### src/rtl/mem_share_vn_iblut_rank_ld.sv
// IB lookup RAM rank for a VN share group: one RAM per channel, run-time
// sharing degree per channel, two-stage read pipeline and a handshaked load engine.
module mem_share_vn_iblut_rank_ld #(
  parameter int CH_NUM        = 4,
  parameter int QUAN_SIZE     = 4,
  parameter int COL_SEL_WIDTH = 2,
  parameter int CFG_W         = $clog2(COL_SEL_WIDTH + 1),
  parameter int DEPTH         = 2 ** (COL_SEL_WIDTH + QUAN_SIZE)
) (
  input  logic                            sys_clk,
  input  logic                            rstn,
  input  logic [CFG_W*CH_NUM-1:0]         cfg_colsel_bits_i,
  input  logic                            rd_valid_i,
  output logic                            rd_ready_o,
  input  logic [COL_SEL_WIDTH*CH_NUM-1:0] colsel_vec_i,
  input  logic [QUAN_SIZE*CH_NUM-1:0]     c2v_msg_vec_i,
  output logic                            v2c_valid_o,
  output logic [QUAN_SIZE*CH_NUM-1:0]     v2c_msg_vec_o,
  input  logic                            remap_en_n,
  input  logic [CH_NUM-1:0]               load_ch_mask_i,
  input  logic                            load_valid_i,
  output logic                            load_ready_o,
  input  logic [QUAN_SIZE-1:0]            load_data_i,
  output logic                            load_done_o,
  output logic                            load_busy_o
);

  localparam int AW = COL_SEL_WIDTH + QUAN_SIZE;
  localparam logic [AW-1:0] LAST_IDX = AW'(DEPTH - 1);

  typedef enum logic [1:0] {
    ST_IDLE = 2'd0,
    ST_LOAD = 2'd1,
    ST_DONE = 2'd2
  } state_t;

  state_t        state_q, state_d;
  logic [AW-1:0] cnt_q, cnt_d;

  // Handshakes: a transfer happens on the rising edge where valid and ready are
  // both high; ready never depends on valid, and valid may be raised at any time.
  logic rd_ready_q, load_ready_q, load_done_q, load_busy_q;
  logic rd_fire, load_fire;

  assign rd_fire   = rd_valid_i && rd_ready_q;
  assign load_fire = load_valid_i && load_ready_q;

  // ---------------------------------------------------------------------------
  // Load FSM
  // ---------------------------------------------------------------------------
  always_ff @(posedge sys_clk or negedge rstn) begin
    if (!rstn) begin
      state_q <= ST_IDLE;
      cnt_q   <= '0;
    end else begin
      state_q <= state_d;
      cnt_q   <= cnt_d;
    end
  end

  always_comb begin
    state_d = state_q;
    cnt_d   = cnt_q;
    case (state_q)
      ST_IDLE: begin
        if (!remap_en_n) begin
          state_d = ST_LOAD;
          cnt_d   = '0;
        end
      end
      ST_LOAD: begin
        if (load_fire) cnt_d = cnt_q + AW'(1);
        // Abort wins over the final beat; the beat itself is still written.
        if (remap_en_n) begin
          state_d = ST_IDLE;
          cnt_d   = '0;
        end else if (load_fire && (cnt_q == LAST_IDX)) begin
          state_d = ST_DONE;
        end
      end
      ST_DONE: begin
        if (remap_en_n) state_d = ST_IDLE;
      end
      default: begin
        state_d = ST_IDLE;
        cnt_d   = '0;
      end
    endcase
  end

  // Status flags are registered copies of the next state so every output is
  // zero while reset is held and tracks the state register afterwards.
  always_ff @(posedge sys_clk or negedge rstn) begin
    if (!rstn) begin
      rd_ready_q   <= 1'b0;
      load_ready_q <= 1'b0;
      load_done_q  <= 1'b0;
      load_busy_q  <= 1'b0;
    end else begin
      rd_ready_q   <= (state_d == ST_IDLE);
      load_ready_q <= (state_d == ST_LOAD);
      load_done_q  <= (state_d == ST_DONE);
      load_busy_q  <= (state_d == ST_LOAD);
    end
  end

  assign rd_ready_o   = rd_ready_q;
  assign load_ready_o = load_ready_q;
  assign load_done_o  = load_done_q;
  assign load_busy_o  = load_busy_q;

  // ---------------------------------------------------------------------------
  // Address generation: keep the low min(cfg, COL_SEL_WIDTH) column-select bits
  // ---------------------------------------------------------------------------
  logic [CH_NUM-1:0][COL_SEL_WIDTH-1:0] keep_mask;
  logic [CH_NUM-1:0][AW-1:0]            addr_d;

  always_comb begin
    keep_mask = '0;
    addr_d    = '0;
    for (int k = 0; k < CH_NUM; k++) begin
      for (int b = 0; b < COL_SEL_WIDTH; b++) begin
        keep_mask[k][b] = (int'(cfg_colsel_bits_i[k*CFG_W +: CFG_W]) > b);
      end
      addr_d[k] = {colsel_vec_i[k*COL_SEL_WIDTH +: COL_SEL_WIDTH] & keep_mask[k],
                   c2v_msg_vec_i[k*QUAN_SIZE +: QUAN_SIZE]};
    end
  end

  // ---------------------------------------------------------------------------
  // Read pipeline stage 1: registered addresses
  // ---------------------------------------------------------------------------
  logic                      s1_valid_q;
  logic [CH_NUM-1:0][AW-1:0] s1_addr_q;
  logic                      s2_valid_q;

  always_ff @(posedge sys_clk or negedge rstn) begin
    if (!rstn) begin
      s1_valid_q <= 1'b0;
      s1_addr_q  <= '0;
      s2_valid_q <= 1'b0;
    end else begin
      s1_valid_q <= rd_fire;
      if (rd_fire) s1_addr_q <= addr_d;
      s2_valid_q <= s1_valid_q;
    end
  end

  assign v2c_valid_o = s2_valid_q;

  // ---------------------------------------------------------------------------
  // Per-channel RAM and stage 2 output register (read-first on collision)
  // ---------------------------------------------------------------------------
  for (genvar k = 0; k < CH_NUM; k++) begin : g_ch
    logic [QUAN_SIZE-1:0] mem_q [DEPTH];
    logic [QUAN_SIZE-1:0] rd_data_q;

    always_ff @(posedge sys_clk) begin
      if (load_fire && load_ch_mask_i[k]) mem_q[cnt_q] <= load_data_i;
    end

    always_ff @(posedge sys_clk or negedge rstn) begin
      if (!rstn) begin
        rd_data_q <= '0;
      end else if (s1_valid_q) begin
        rd_data_q <= mem_q[s1_addr_q[k]];
      end
    end

    assign v2c_msg_vec_o[k*QUAN_SIZE +: QUAN_SIZE] = rd_data_q;
  end

endmodule

### config.mk
export PLATFORM = asap7
export DESIGN_NAME = mem_share_vn_iblut_rank_ld
export DESIGN_NICKNAME = d
export VERILOG_FILES = /design/src/rtl/mem_share_vn_iblut_rank_ld.sv
export SDC_FILE = /design/constraint.sdc
export NUM_CORES = 1
export LEC_CHECK = 0
export BUFFER_PORTS_ARGS = -buffer_cell BUFx2_ASAP7_75t_R
export CORE_AREA = 1.5 1.5 35.6 35.8
export CORNER = WC
export CTS_BUF_LIST = BUFx4_ASAP7_75t_R
export DETAILED_ROUTE_END_ITERATION = 7
export DIE_AREA = 0 0 37.1 37.3
export PLACE_DENSITY = 0.86
export RECOVER_POWER = 100
export SYNTH_ARGS = -nofsm -noshare
export SYNTH_HDL_FRONTEND = slang
export SYNTH_SLANG_ARGS = --single-unit
### constraint.sdc
# times in ps, capacitances in fF
create_clock -name sys_clk -period 1340 [get_ports sys_clk]
set_input_delay 67 -clock sys_clk [delete_from_list [all_inputs] [get_ports sys_clk]]
set_output_delay 67 -clock sys_clk [all_outputs]
set_load 1 [all_outputs]
# Word level (Yosys, flattened, before mapping)
# Memories as Yosys holds them, arrays and structs flattened. A register that Yosys moved wholly into a read port is not among the register bits.
# Index checks and enable logic that the tools add are counted.
word_totals:
  output_inout_bits: 21
  mem_bits_rw: 1024
  n_memories: 4
  reg_bits: 37
op_classes:
  bitwise: 5
  muxes: 17
  reduce_logical: 14
  add_sub_neg: 1
  order_cmp: 8
  eq_ne: 7
mem_list:
  columns: ["name", "depth", "word_bits", "rd", "rd_ports_with_merged_regs", "wr", "line", "source"]
  rows:
  - ["g_ch[0].mem_q", 64, 4, 1, 1, 1, "155", "logic [QUAN_SIZE-1:0] mem_q [DEPTH];"]
  - ["g_ch[1].mem_q", 64, 4, 1, 1, 1, "155", null]
  - ["g_ch[2].mem_q", 64, 4, 1, 1, 1, "155", null]
  - ["g_ch[3].mem_q", 64, 4, 1, 1, 1, "155", null]
op_table:
  columns: ["cell", "count"]
  rows:
  - ["$mux 6", 3]
  - ["$pmux 6 s3", 1]
  - ["$gt 2x1->1 const B", 8]
  - ["$and 2x2->2", 4]
  - ["$mux 1", 8]
  - ["$mux 2", 4]
  - ["$logic_and 1x1->1", 7]
  - ["$add 6x1->6 const B", 1]
  - ["$eq 6x6->1 const B", 1]
  - ["$pmux 2 s3", 1]
  - ["$eq 2x1->1 const B", 2]
  - ["$eq 2x2->1 const B", 2]
  - ["$logic_not 1->1", 4]
  - ["$logic_not 2->1", 2]
  - ["$ne 3x3->1 const B", 1]
  - ["$reduce_and 3->1", 1]
  - ["$ne 2x2->1 const B", 1]
  - ["$not 1->1", 1]

# Longest topological paths before layout
# Gate-level depths: netlist of run 1.
depth:
  word_depth: 6
  ltp_mapped: 9
  depth_no_buf: 6

# Worst setup path after synthesis of run 1
# OpenSTA, ideal clock, no wires.
synth_timing:
  path_type: "register -> register"
  startpoint: "register s1_addr_q[0] (netlist bit)"
  endpoint: "register g_ch[0].rd_data_q[2], read port of g_ch[0].mem_q"
  stages_incl_launch_ff: 8
  setup_slack_ps: 890.6
  arrival_time_ps: 436.7
  path_buffers: 3
  setup_time_ps: 12.8
  cell_sequence: "DFFASRHQNx1 -> BUFx6f -> BUFx3 -> BUFx2 -> OA211x2 -> OR4x1 -> AO31x2 -> OA222x2"
synth_rtl:
  columns: ["item", "line", "source"]
  rows:
  - ["start, declared", "134", "logic [CH_NUM-1:0][AW-1:0] s1_addr_q;"]
  - ["start signal, assigned", "144", "if (rd_fire) s1_addr_q <= addr_d;"]
  - ["end, declared", "156", "logic [QUAN_SIZE-1:0] rd_data_q;"]

==> summary.txt, run 1 <==
Die
  – Site Rows: around 130
  – Initial Util: 0.648
  – Die height: 37.3 um
  – Core area: approximately 0.0012 mm2
  – Io pins: between 60 and 70
  – Die width: approximately 37 um
  – Die area: 0.00138 mm2

Routing
  – Wirelength per Cell: 2.56 um
  – Routed Antenna Nets: 0
  – Post-detailed-route DRC marker count: 0
  – Routed vias: around 52000
  – Vias per cell: 8.22
  – Sum of routed wire segments on M2: 5.41 mm
  – DR iter-0 viols: 1446
  – M3 routed WL: 7.86 mm
  – Final wirelength: 16.1 mm
  – DR WL M4: 2.37 mm
  – First-pass DRT Iterations: 5

Finish
  – Final #Nets: just under 6000
  – Share of cells above drive strength 1: 0.236
  – Commonest non-fill, non-tap cell in the layout: AO21x1
  – Antenna Diode Count: 0
  – Final core utilization: 0.661
  – Commonest cells after routing, fill and taps aside: AO21x1, DFFHQNx1, NOR2x1, NAND2x1, INVx1
  – FF/Latch Area: 318 um2
  – Layout filler cell count: ~5700
  – Multi-input logic area: about 370 um2
  – Synthesis-to-finish area growth: 2.04%

STA
  – Final Hold Vio Count: 0
  – Least-Margin Pin Slew: 636 ps
  – Fin. max-slew vios: ~450
  – Slew headroom: -0.988
  – Achievable Freq: about 1.0 GHz
  – Setup Skew: approximately 17 ps
  – TNS Setup: 0 ps
  – Min Tclk post-route: 960 ps
  – Final setup violation count: 0
  – RSZ-0062 raised after global routing: false
  – Tcrit/Tclk final: 0.717

Run status
  – Failing checks: max-slew violations
  – Status: finished, violations left

Worst setup path
  – Critical path class: flip-flop to flip-flop
  – R2R setup slack: 380 ps
  – WP data required: 1519 ps
  – CP cell instances: BUFx5 > INVx1 > BUFx2 > NAND2x1 > OA211x2 > OR4x1 > AO31x2 > OA222x2
  – Length in cells of the worst reg-to-reg path: 8
  – Critical path arrival: 1139 ps
  – RR Startpoint: s1_addr_q[18]
  – Slowest cell on crit path: INVx1
  – CP Capture Type: flip-flop
  – Crit Path Max Fanout: 83
  – Reg-to-Reg End: g_ch[3].rd_data_q[0]
  – Crit start category: flip-flop
  – Critical Path Max Stage Delay: roughly 320 ps

Synthesis
  – Count of cell types in the netlist: 30
  – Synth Instances: 5939
  – Sequential element share of the synthesized area: 0.423
  – Avg Inst Size Synth: 0.126 um2
  – Seq cells post-synth: around 1100
  – YS warnings: 1
  – Syn Std Cell Area: around 750 um2

Min path
  – Hold depth: 4
  – Min-Delay Endpoint: s1_valid_q
  – Min-delay worst type: primary input to flip-flop
  – HP Start: rd_valid_i

Place
  – Port bufs: 65
  – Dpl hpwl: 9.54 mm
  – Routability cong.: about 0.6

CTS
  – Post-CTS setup buffers: 0
  – Clock latency on the worst-skew pair: 194 ps
  – Clk sinks: around 1100
  – Clk root buf: BUFx4
  – Clock buffers created by TritonCTS: 183
  – Clock Tree Buf Depth: 3
  – # H-tree levels: 4
  – Reg clk slew, reported paths: 28 ps
  – CTS tree: built

Global route
  – Largest net degree at the start of global routing: 111
  – Total grt overflow: 0
  – Vias in the first global route: 45700
  – Global-route wire length before repair: approximately 24 mm
  – Total GRT Usage: 0.135

Job
  – Max-cap violations: 0

Pwr
  – VDD IR max: 771 uV
  – Leakage: about 8900 nW
  – PwrDens: 2090 mW/mm2
-- power by group --
group | internal, mW | switching (mW)
clock | 0.284 | 0.273
sequential | 0.762 | 0.0134
combinational | 0.126 | 0.135
total | 1.17 | 0.421
-- routing by layer --
metal,global-route usage,vias to the layer above,part of all wire
M1,-,19600,-
M2,0.320,27600,0.34
M3,0.277,4009,0.49
M4,0.0326,450,0.15
M5,0.0270,10,0.027
M6,0,0,0.00081
M7,0,-,0
-- registers in the layout, indices dropped and copies added (netlist names) --
name / cells
cnt_q: 6
g_ch.mem_q: 1024
g_ch.rd_data_q: 16
load_done_o: 1
rd_ready_o: 1
s1_addr_q: 24
s1_valid_q: 1
state_q: 1
v2c_valid_o: 1
-- timing repair --
action	4_1_cts	5_1_grt
hold buffers	153	2
setup endpoints to repair	0	0
endpoints found under the hold margin	420	11
-- cell families (layout without fill, tap and decap cells) --
logic type             Yosys count  count (layout)  share of synthesized area
other                            1              51                  0.0000582
AND/OR/NAND/NOR               1971            1971                      0.231
AO/OA/AOI/OAI                 1850            1850                      0.256
XOR/XNOR                         3               3                   0.000641
buffers and inverters         1039            1016                     0.0890
flip-flops                    1075            1075                      0.423
-- per-stage QoR --
step | cell area, um2 | std cells | total power, mW | setup slack (ps) | hold slack, ps
after global routing | 766 | 6282 | 1.64 | 369 | 0.986
after detailed placement | 725 | 5805 | 1.06 | 569 | 96.3
after floorplan | 753 | 5989 | 1.03 | 891 | 38.8
final | 766 | 6282 | 1.60 | 380 | 13.1
after global placement | 725 | 5805 | 1.06 | 573 | 94.9
after CTS | 766 | 6280 | 1.60 | 563 | 1.12
-- Yosys cell counts --
| master | number | share of area |
|---|---|---|
| AND2x2 | 32 | 0.0037 |
| OAI21x1 | 127 | 0.020 |
| OA211x2 | 382 | 0.059 |
| OR4x1 | 47 | 0.0064 |
| AOI211x1 | 18 | 0.0042 |
| TIEHIx1 | 1 | 0.000058 |
| AO31x2 | 21 | 0.0065 |
| DFFASRHQNx1 | 51 | 0.026 |
| XNOR2x2 | 3 | 0.00064 |
| INVx2 | 4 | 0.00031 |
| BUFx2 | 567 | 0.055 |
| BUFx6f | 12 | 0.0023 |
| BUFx3 | 40 | 0.0047 |
| AOI21x1 | 1 | 0.00016 |
| OR3x1 | 47 | 0.0055 |
| BUFx4f | 7 | 0.0011 |
| INVx1 | 403 | 0.023 |
| AO221x1 | 64 | 0.012 |
| AND3x1 | 295 | 0.034 |
| OA221x2 | 21 | 0.0065 |
| NOR2x1 | 964 | 0.11 |
| BUFx12f | 6 | 0.0021 |
| OA21x2 | 158 | 0.021 |
| AO21x1 | 1030 | 0.12 |
| OA222x2 | 16 | 0.0037 |
| OR2x2 | 154 | 0.018 |
| DFFHQNx1 | 1024 | 0.40 |
| OA22x2 | 11 | 0.0021 |
| NAND2x1 | 432 | 0.050 |
| AO32x1 | 1 | 0.00016 |
-- worst max-delay path, delay by kind of cell (launching register included) --
kind | cells | cell delay (ps)
compound gates | 3 | 143
simple gates | 2 | 96
buf+inv | 3 | 588
flops | 1 | 87
-- how the worst max path moves through the flow --
| stage | from | depth (start not counted) | slack, ps | end |
|---|---|---|---|---|
| final | s1_addr_q[18] | 8 | 380 | g_ch[3].rd_data_q[0] |
| after floorplan | s1_addr_q[0] | 7 | 891 | g_ch[0].rd_data_q[2] |
| after CTS | s1_addr_q[12] | 8 | 563 | g_ch[2].rd_data_q[0] |
| after detailed placement | s1_addr_q[12] | 8 | 569 | g_ch[2].rd_data_q[0] |
| after global placement | s1_addr_q[12] | 8 | 573 | g_ch[2].rd_data_q[3] |
| after global routing | s1_addr_q[18] | 8 | 369 | g_ch[3].rd_data_q[0] |
-- cell type report --
cell class | instances | share of cell area
tie cells | 51 | 0.00291
repair buffers | 287 | 0.0292
well taps | 316 | 0.0120
flip-flops and latches | 1075 | 0.415
multi-input cells | 3824 | 0.478
clock inverters | 55 | 0.00428
clock buffers | 267 | 0.0356
inverters | 407 | 0.0233
No activity file was read; power rests on OpenSTA's default activity.
==> inputs of run 2 (changes only) <==
==> constraint.sdc (replaced) <==
# times in ps, capacitances in fF
create_clock -name sys_clk -period 970 [get_ports sys_clk]
set_input_delay 48.5 -clock sys_clk [delete_from_list [all_inputs] [get_ports sys_clk]]
set_output_delay 48.5 -clock sys_clk [all_outputs]
set_load 1 [all_outputs]
==> run 2 against run 1 <==
  * Global-route usage barely moved
  * Clock power is 37% higher
  * Sequential share of layout area shrank 0.15 points
  * Register-to-register slack got worse by 200 ps
  * First-iteration DRC count decreased by 3.0%
  * Critical path depth unchanged
  * Via count rose by 0.50%
  * Power grew 38%
  * Sequential power rose by 39%
  * Highest routed layer unchanged
  * The run still ends with max-slew violations unresolved
  * Largest cell class unchanged
  * Cell count grew 0.49%
  * Worst hold slack lost 1.4 ps
==> summary.txt, run 2 (synthesis results as in run 1) <==
Run status
  – Status: finished, violations left
  – Failing checks: max-slew violations

Finish
  – Final instance area: slightly below 800 um2
  – Final #Nets: 5911
  – Share of cells above drive strength 1: 0.241
  – Top flop regs: g_ch.mem_q x1024, s1_addr_q x24, g_ch.rd_data_q x16
  – Commonest non-fill, non-tap cell in the layout: AO21x1
  – Synthesis-to-finish area growth: 2.41%
  – Final core utilization: 0.663
  – Commonest cells after routing, fill and taps aside: AO21x1, DFFHQNx1, NOR2x1, NAND2x1, INVx1
  – Max reg flops: 1024
  – Antenna Diode Count: 0
  – Largest reg by FF count: g_ch.mem_q

Pwr
  – VDD IR max: 1020 uV
  – PwrDens: between 2000 and 3000 mW/mm2
  – Leakage: 8920 nW

STA
  – Slew headroom: -0.302
  – Least-Margin Pin Slew: 417 ps
  – Final setup violation count: 0
  – Min Tclk post-route: 795 ps
  – RSZ-0062 raised after global routing: false
  – Fin. max-slew vios: 294
  – Achievable Freq: between 1 and 1.5 GHz
  – Setup Skew: 21.3 ps
  – Final Hold Vio Count: 0
  – Tcrit/Tclk final: 0.819
  – TNS Setup: 0 ps

Worst setup path
  – CP Capture Type: flip-flop
  – Critical path class: flip-flop to flip-flop
  – Crit start category: flip-flop
  – Crit path buf inv count: 2
  – Critical path arrival: between 900 and 1000 ps
  – Crit Path Max Fanout: 108
  – CP delay by family, top: buffers and inverters
  – Critical Path Max Stage Delay: 198 ps
  – CP cell instances: BUFx2 > BUFx6f > OR2x2 > OAI21x1 > AO221x1 > OA22x2 > OA211x2 > OA222x2
  – Slowest cell on crit path: BUFx2
  – WP data required: 1153 ps

Global route
  – Largest net degree at the start of global routing: 109
  – Total GRT Usage: 0.135
  – Global-route wire length before repair: 24.5 mm
  – Vias in the first global route: 46000
  – Total grt overflow: 0

CTS
  – Clock Tree Buf Depth: 3
  – Reg clk slew, reported paths: around 30 ps
  – CTS tree: built
  – Clk root buf: BUFx4
  – Post-CTS setup buffers: 0
  – Clock latency on the worst-skew pair: about 200 ps
  – Clk sinks: 1075
  – Clock buffers created by TritonCTS: about 180
  – # H-tree levels: 4

Place
  – Port bufs: 65
  – Routability cong.: between 0.5 and 0.6
  – Placement-stage cell area: around 730 um2
  – Dpl hpwl: 9.68 mm

Routing
  – DR WL M4: 2.49 mm
  – First-pass DRT Iterations: 6
  – Vias per cell: 8.22
  – Routed vias: 51900
  – Post-detailed-route DRC marker count: 0
  – M3 routed WL: slightly below 8 mm
  – Routed Antenna Nets: 0
  – Final wirelength: 16.1 mm
  – Sum of routed wire segments on M2: 5.41 mm
  – Wirelength per Cell: 2.55 um
  – DR iter-0 viols: 1403

Die
  – Die area: ~0.0014 mm2
  – Site Rows: 126
  – Die width: 37.1 um
  – Initial Util: 0.648
  – Die height: ~37 um
  – Core area: roughly 0.0012 mm2
  – Io pins: 66

Min path
  – Min-delay worst type: primary input to flip-flop

Job
  – Max-cap violations: 0
-- run 2: changes by cell type in the layout (fill, tap and decap cells not counted) --
| cell | change |
|---|---|
| INVx2 | -4 |
| BUFx6f | +1 |
| BUFx5 | -1 |
| BUFx8 | +3 |
| INVx1 | -3 |
| BUFx2 | +38 |
| BUFx3 | -3 |
| INVx3 | -1 |
| BUFx4 | +1 |
-- run 2: worst min-delay path, delay by kind of cell --
family	cells	cell delay (ps)
buf+inv	7	159
simple gates	1	23
-- run 2: repair_timing --
action                                 in CTS  in global routing
endpoints found under the hold margin     380                 17
setup endpoints to repair                   0                  0
hold buffers                              174                 12
-- run 2: final timing paths --
kind | startpoint | endpoint | slack, ps | cells after the start
max in group asynchronous | rstn | g_ch[3].rd_data_q[3] | 784 | 8
worst max-delay path | s1_addr_q[12] | g_ch[2].rd_data_q[3] | 175 | 8
worst min-delay path | remap_en_n | state_q[0] | 12 | 8
worst min register to register | g_ch[3].mem_q[56][2] | g_ch[3].mem_q[56][2] | 96 | 2
worst max register to register | s1_addr_q[12] | g_ch[2].rd_data_q[3] | 175 | 8
min in group asynchronous | rstn | cnt_q[4] | 48 | 7
-- run 2: cell type report --
| type | instances | area (um2) |
|---|---|---|
| Fill cell | 5625 | 390 |
| Multi-Input combinational cell | 3824 | 366 |
| Sequential cell | 1075 | 318 |
| Clock buffer | 267 | 27.3 |
| Timing Repair Buffer | 326 | 25.5 |
| Inverter | 407 | 18.0 |
| Tap cell | 316 | 9.21 |
| Clock inverter | 47 | 2.76 |
| Tie cell | 51 | 2.23 |
-- run 2: stage by stage --
stage | worst slack, ps | instances | hold slack [ps] | power, mW
after floorplan | 521 | 5989 | 20.3 | 1.42
after global placement | 307 | 5813 | 89.4 | 1.46
after detailed placement | 300 | 5813 | 90.8 | 1.46
after CTS | 259 | 6301 | 0.694 | 2.19
after global routing | 160 | 6313 | 1.79 | 2.25
final | 175 | 6313 | 11.7 | 2.20
-- run 2: per-layer routing --
layer	vias up	GRT usage	part of all wire
M1	19600	-	-
M2	27700	0.323	0.34
M3	4122	0.276	0.48
M4	398	0.0329	0.15
M5	2	0.0263	0.025
M6	0	0	0.00019
M7	-	0	0
-- run 2: power breakdown --
group | switching [mW] | internal [mW] | total, mW
sequential | 0.0209 | 1.05 | 1.08
clock | 0.372 | 0.390 | 0.763
combinational | 0.184 | 0.174 | 0.363
==> inputs of run 3 (changes only) <==
--- a/config.mk
+++ b/config.mk
@@ -5,12 +5,13 @@
 export SDC_FILE = /design/constraint.sdc
 export NUM_CORES = 1
 export LEC_CHECK = 0
+export ABC_AREA = 1
 export BUFFER_PORTS_ARGS = -buffer_cell BUFx2_ASAP7_75t_R
-export CORE_AREA = 1.5 1.5 35.6 35.8
+export CORE_AREA = 1.5 1.5 36.7 36.9
 export CORNER = WC
 export CTS_BUF_LIST = BUFx4_ASAP7_75t_R
 export DETAILED_ROUTE_END_ITERATION = 7
-export DIE_AREA = 0 0 37.1 37.3
+export DIE_AREA = 0 0 38.2 38.4
 export PLACE_DENSITY = 0.86
 export RECOVER_POWER = 100
 export SYNTH_ARGS = -nofsm -noshare
==> constraint.sdc (replaced) <==
# times in ps, capacitances in fF
create_clock -name sys_clk -period 819 [get_ports sys_clk]
set_input_delay 40.95 -clock sys_clk [delete_from_list [all_inputs] [get_ports sys_clk]]
set_output_delay 40.95 -clock sys_clk [all_outputs]
set_load 1 [all_outputs]
==> run 3 against run 2 <==
  * The flow still finishes with violations (max-slew violations)
  * Clock-buffer cell count is 9 higher
  * Wire length up 11%
  * Sequential cell count is the same
  * Sequential power grew 27%
  * Global-route usage grew 0.78 points
  * Sequential share of layout area shrank 2.2 points
  * Critical path depth is 2 lower
  * Cell count up 5.8%
  * Register-to-register slack got worse by 76 ps
  * Worst setup slack got worse by 76 ps
==> summary.txt, run 3 <==
CTS
  – Clock latency on the worst-skew pair: 203 ps
  – Post-CTS setup buffers: 0
  – Clock Tree Buf Depth: 3
  – Clk sinks: 1075
  – Reg clk slew, reported paths: 30 ps
  – Hold buffer count at CTS: ~170
  – Clock buffers created by TritonCTS: 183
  – Clk root buf: BUFx4
  – CTS tree: built
  – # H-tree levels: 4

STA
  – Fin Hold WS: 11.0 ps
  – Tcrit/Tclk final: 0.879
  – TNS Setup: 0 ps
  – Final Hold Vio Count: 0
  – Final WS setup: around 100 ps
  – Least-Margin Pin Slew: approximately 450 ps
  – Min Tclk post-route: 720 ps
  – Slew headroom: -0.405
  – Setup Skew: 16.5 ps
  – Achievable Freq: around 1.4 GHz
  – Fin. max-slew vios: 140
  – Final setup violation count: 0
  – RSZ-0062 raised after global routing: false

Synthesis
  – Fraction of the mapped netlist area in adder cells: 0
  – Commonest cells in the netlist: NOR2x1, DFFHQNx1, AO21x1, OAI21x1, AOI21x1
  – Top-count cell post-synth: NOR2x1
  – Yosys top cell by area: DFFHQNx1
  – Synth Instances: 6044
  – Avg Inst Size Synth: roughly 0.13 um2
  – Post-synth top area share: 0.374
  – Simple-gate portion of the synthesized area: 0.237
  – Post-synthesis compound-gate area fraction: 0.299
  – Syn Std Cell Area: ~800 um2
  – Synth top area cells: DFFHQNx1, NOR2x1, AO21x1
  – Top_reg_cell synth: DFFHQNx1
  – Asr flop ratio synth: 0.0474
  – Sequential element share of the synthesized area: 0.398
  – YS warnings: 1
  – Count of cell types in the netlist: 34
  – Largest family of logic cells by synthesized area: compound AO/OA/AOI/OAI gates
  – XOR/XNOR Fraction of Synth Area: 0
  – Seq cells post-synth: 1075

Routing
  – M3 routed WL: 8.72 mm
  – Vias per cell: 7.96
  – Wirelength per Cell: roughly 2.7 um
  – Routed Antenna Nets: 0
  – First-pass DRT Iterations: 4
  – Routed vias: 53200
  – Post-detailed-route DRC marker count: 0
  – DR WL M4: 2.41 mm
  – Sum of routed wire segments on M2: between 6 and 7 mm
  – Final wirelength: 17.9 mm
  – DR iter-0 viols: 1073

Global route
  – Total grt overflow: 0
  – Total GRT Usage: 0.143
  – Vias in the first global route: 48000
  – M2 Track Usage GR: 0.324
  – Busiest grt layer: M2
  – Global-route wire length before repair: 26.8 mm
  – M4 Usage GRT: 0.0492
  – Largest net degree at the start of global routing: 85
  – M3 Usage GRT: 0.289

Run status
  – Status: finished, violations left
  – Failing checks: max-slew violations

Finish
  – Synthesis-to-finish area growth: 1.74%
  – Final instance area: between 800 and 900 um2
  – Antenna Diode Count: 0
  – Commonest cells after routing, fill and taps aside: NOR2x1, DFFHQNx1, AO21x1, OAI21x1, AOI21x1
  – Finished Layout Cells: 6678
  – Commonest non-fill, non-tap cell in the layout: NOR2x1
  – FF/Latch Area: 318 um2
  – Largest reg by FF count: g_ch.mem_q
  – Final core utilization: 0.658
  – Top flop regs: g_ch.mem_q x1024, s1_addr_q x24, g_ch.rd_data_q x16
  – Final #Nets: 6259
  – Max reg flops: just over 1000
  – Layout filler cell count: 6237
  – Multi-input logic area: 411 um2
  – Share of cells above drive strength 1: 0.221

Worst setup path
  – Critical path arrival: 893 ps
  – Critical path class: flip-flop to flip-flop
  – Most used cell, CP: NOR2x1
  – Slowest cell on crit path: BUFx2
  – CP delay by family, top: simple AND/OR/NAND/NOR gates
  – WP data required: 992 ps
  – Crit start category: flip-flop
  – Crit path buf inv count: 1
  – Crit Path Max Fanout: 20
  – CP Capture Type: flip-flop
  – CP cell instances: NOR2x1 > NAND2x1 > BUFx2 > NOR2x2 > NOR2x1 > AO21x1
  – Critical Path Max Stage Delay: between 150 and 200 ps

Place
  – Dpl hpwl: 11.1 mm
  – Routability cong.: 0.599
  – Port bufs: 65
  – Placement-stage cell area: about 800 um2
  – Placed cell count: 6169
  – Pre-CTS setup slack: 204 ps

Die
  – Site Rows: 130
  – Core area: 0.00123 mm2
  – Die height: 38.4 um
  – Initial Util: 0.647
  – Die width: 38.2 um
  – Io pins: 66
  – Die area: 0.00147 mm2

Pwr
  – PnR Total Power: 2.99 mW
  – Leakage: around 8700 nW
  – VDD IR max: 1260 uV
  – PwrDens: 3680 mW/mm2

Job
  – Max-cap violations: 0

Min path
  – Min-delay worst type: primary input to flip-flop
run 3: final cells by class:
type / instances / share of cell area
flip-flops and latches: 1075 / 0.391
inverters: 310 / 0.0176
clock buffers: 276 / 0.0347
tie cells: 51 / 0.00275
well taps: 326 / 0.0117
multi-input cells: 4270 / 0.506
repair buffers: 323 / 0.0320
clock inverters: 47 / 0.00343
run 3: per-layer routing:
metal,vias up,part of all wire
M1,20200,-
M2,28900,0.34
M3,3577,0.49
M4,461,0.13
M5,18,0.032
M6,0,0.0010
M7,-,0
run 3: kinds of logic after synthesis:
logic type,Yosys count
buffers and inverters,698
DFF,1075
other,1
and+or+nand+nor,1955
AOI/OAI and AO/OA,2315
run 3: where the power goes:
group          leakage, nW  total [mW]  switching (mW)  internal (mW)
clock                  490       0.926           0.448          0.478
combinational         4700       0.688           0.381          0.302
sequential            3480        1.37          0.0715           1.30
total                 8660        2.99           0.900           2.08
run 3: path summary, 6_finish.rpt:
check | cells after the start | to | slack (ps) | from
min in group asynchronous | 8 | rd_ready_o | 30 | rstn
min | 8 | cnt_q[3] | 11 | load_valid_i
max reg2reg | 6 | g_ch[0].mem_q[39][2] | 99 | state_q[0]
min reg2reg | 2 | g_ch[2].mem_q[15][0] | 98 | g_ch[2].mem_q[15][0]
max | 6 | g_ch[0].mem_q[39][2] | 99 | state_q[0]
max in group asynchronous | 9 | g_ch[3].rd_data_q[0] | 592 | rstn
run 3: worst register-to-register path, stage by stage (launching register included):
cell and delay [ps]:
DFFASRHQNx1 102, NOR2x1 70, NAND2x1 169, BUFx2 189, NOR2x2 103, NOR2x1 29
AO21x1 30
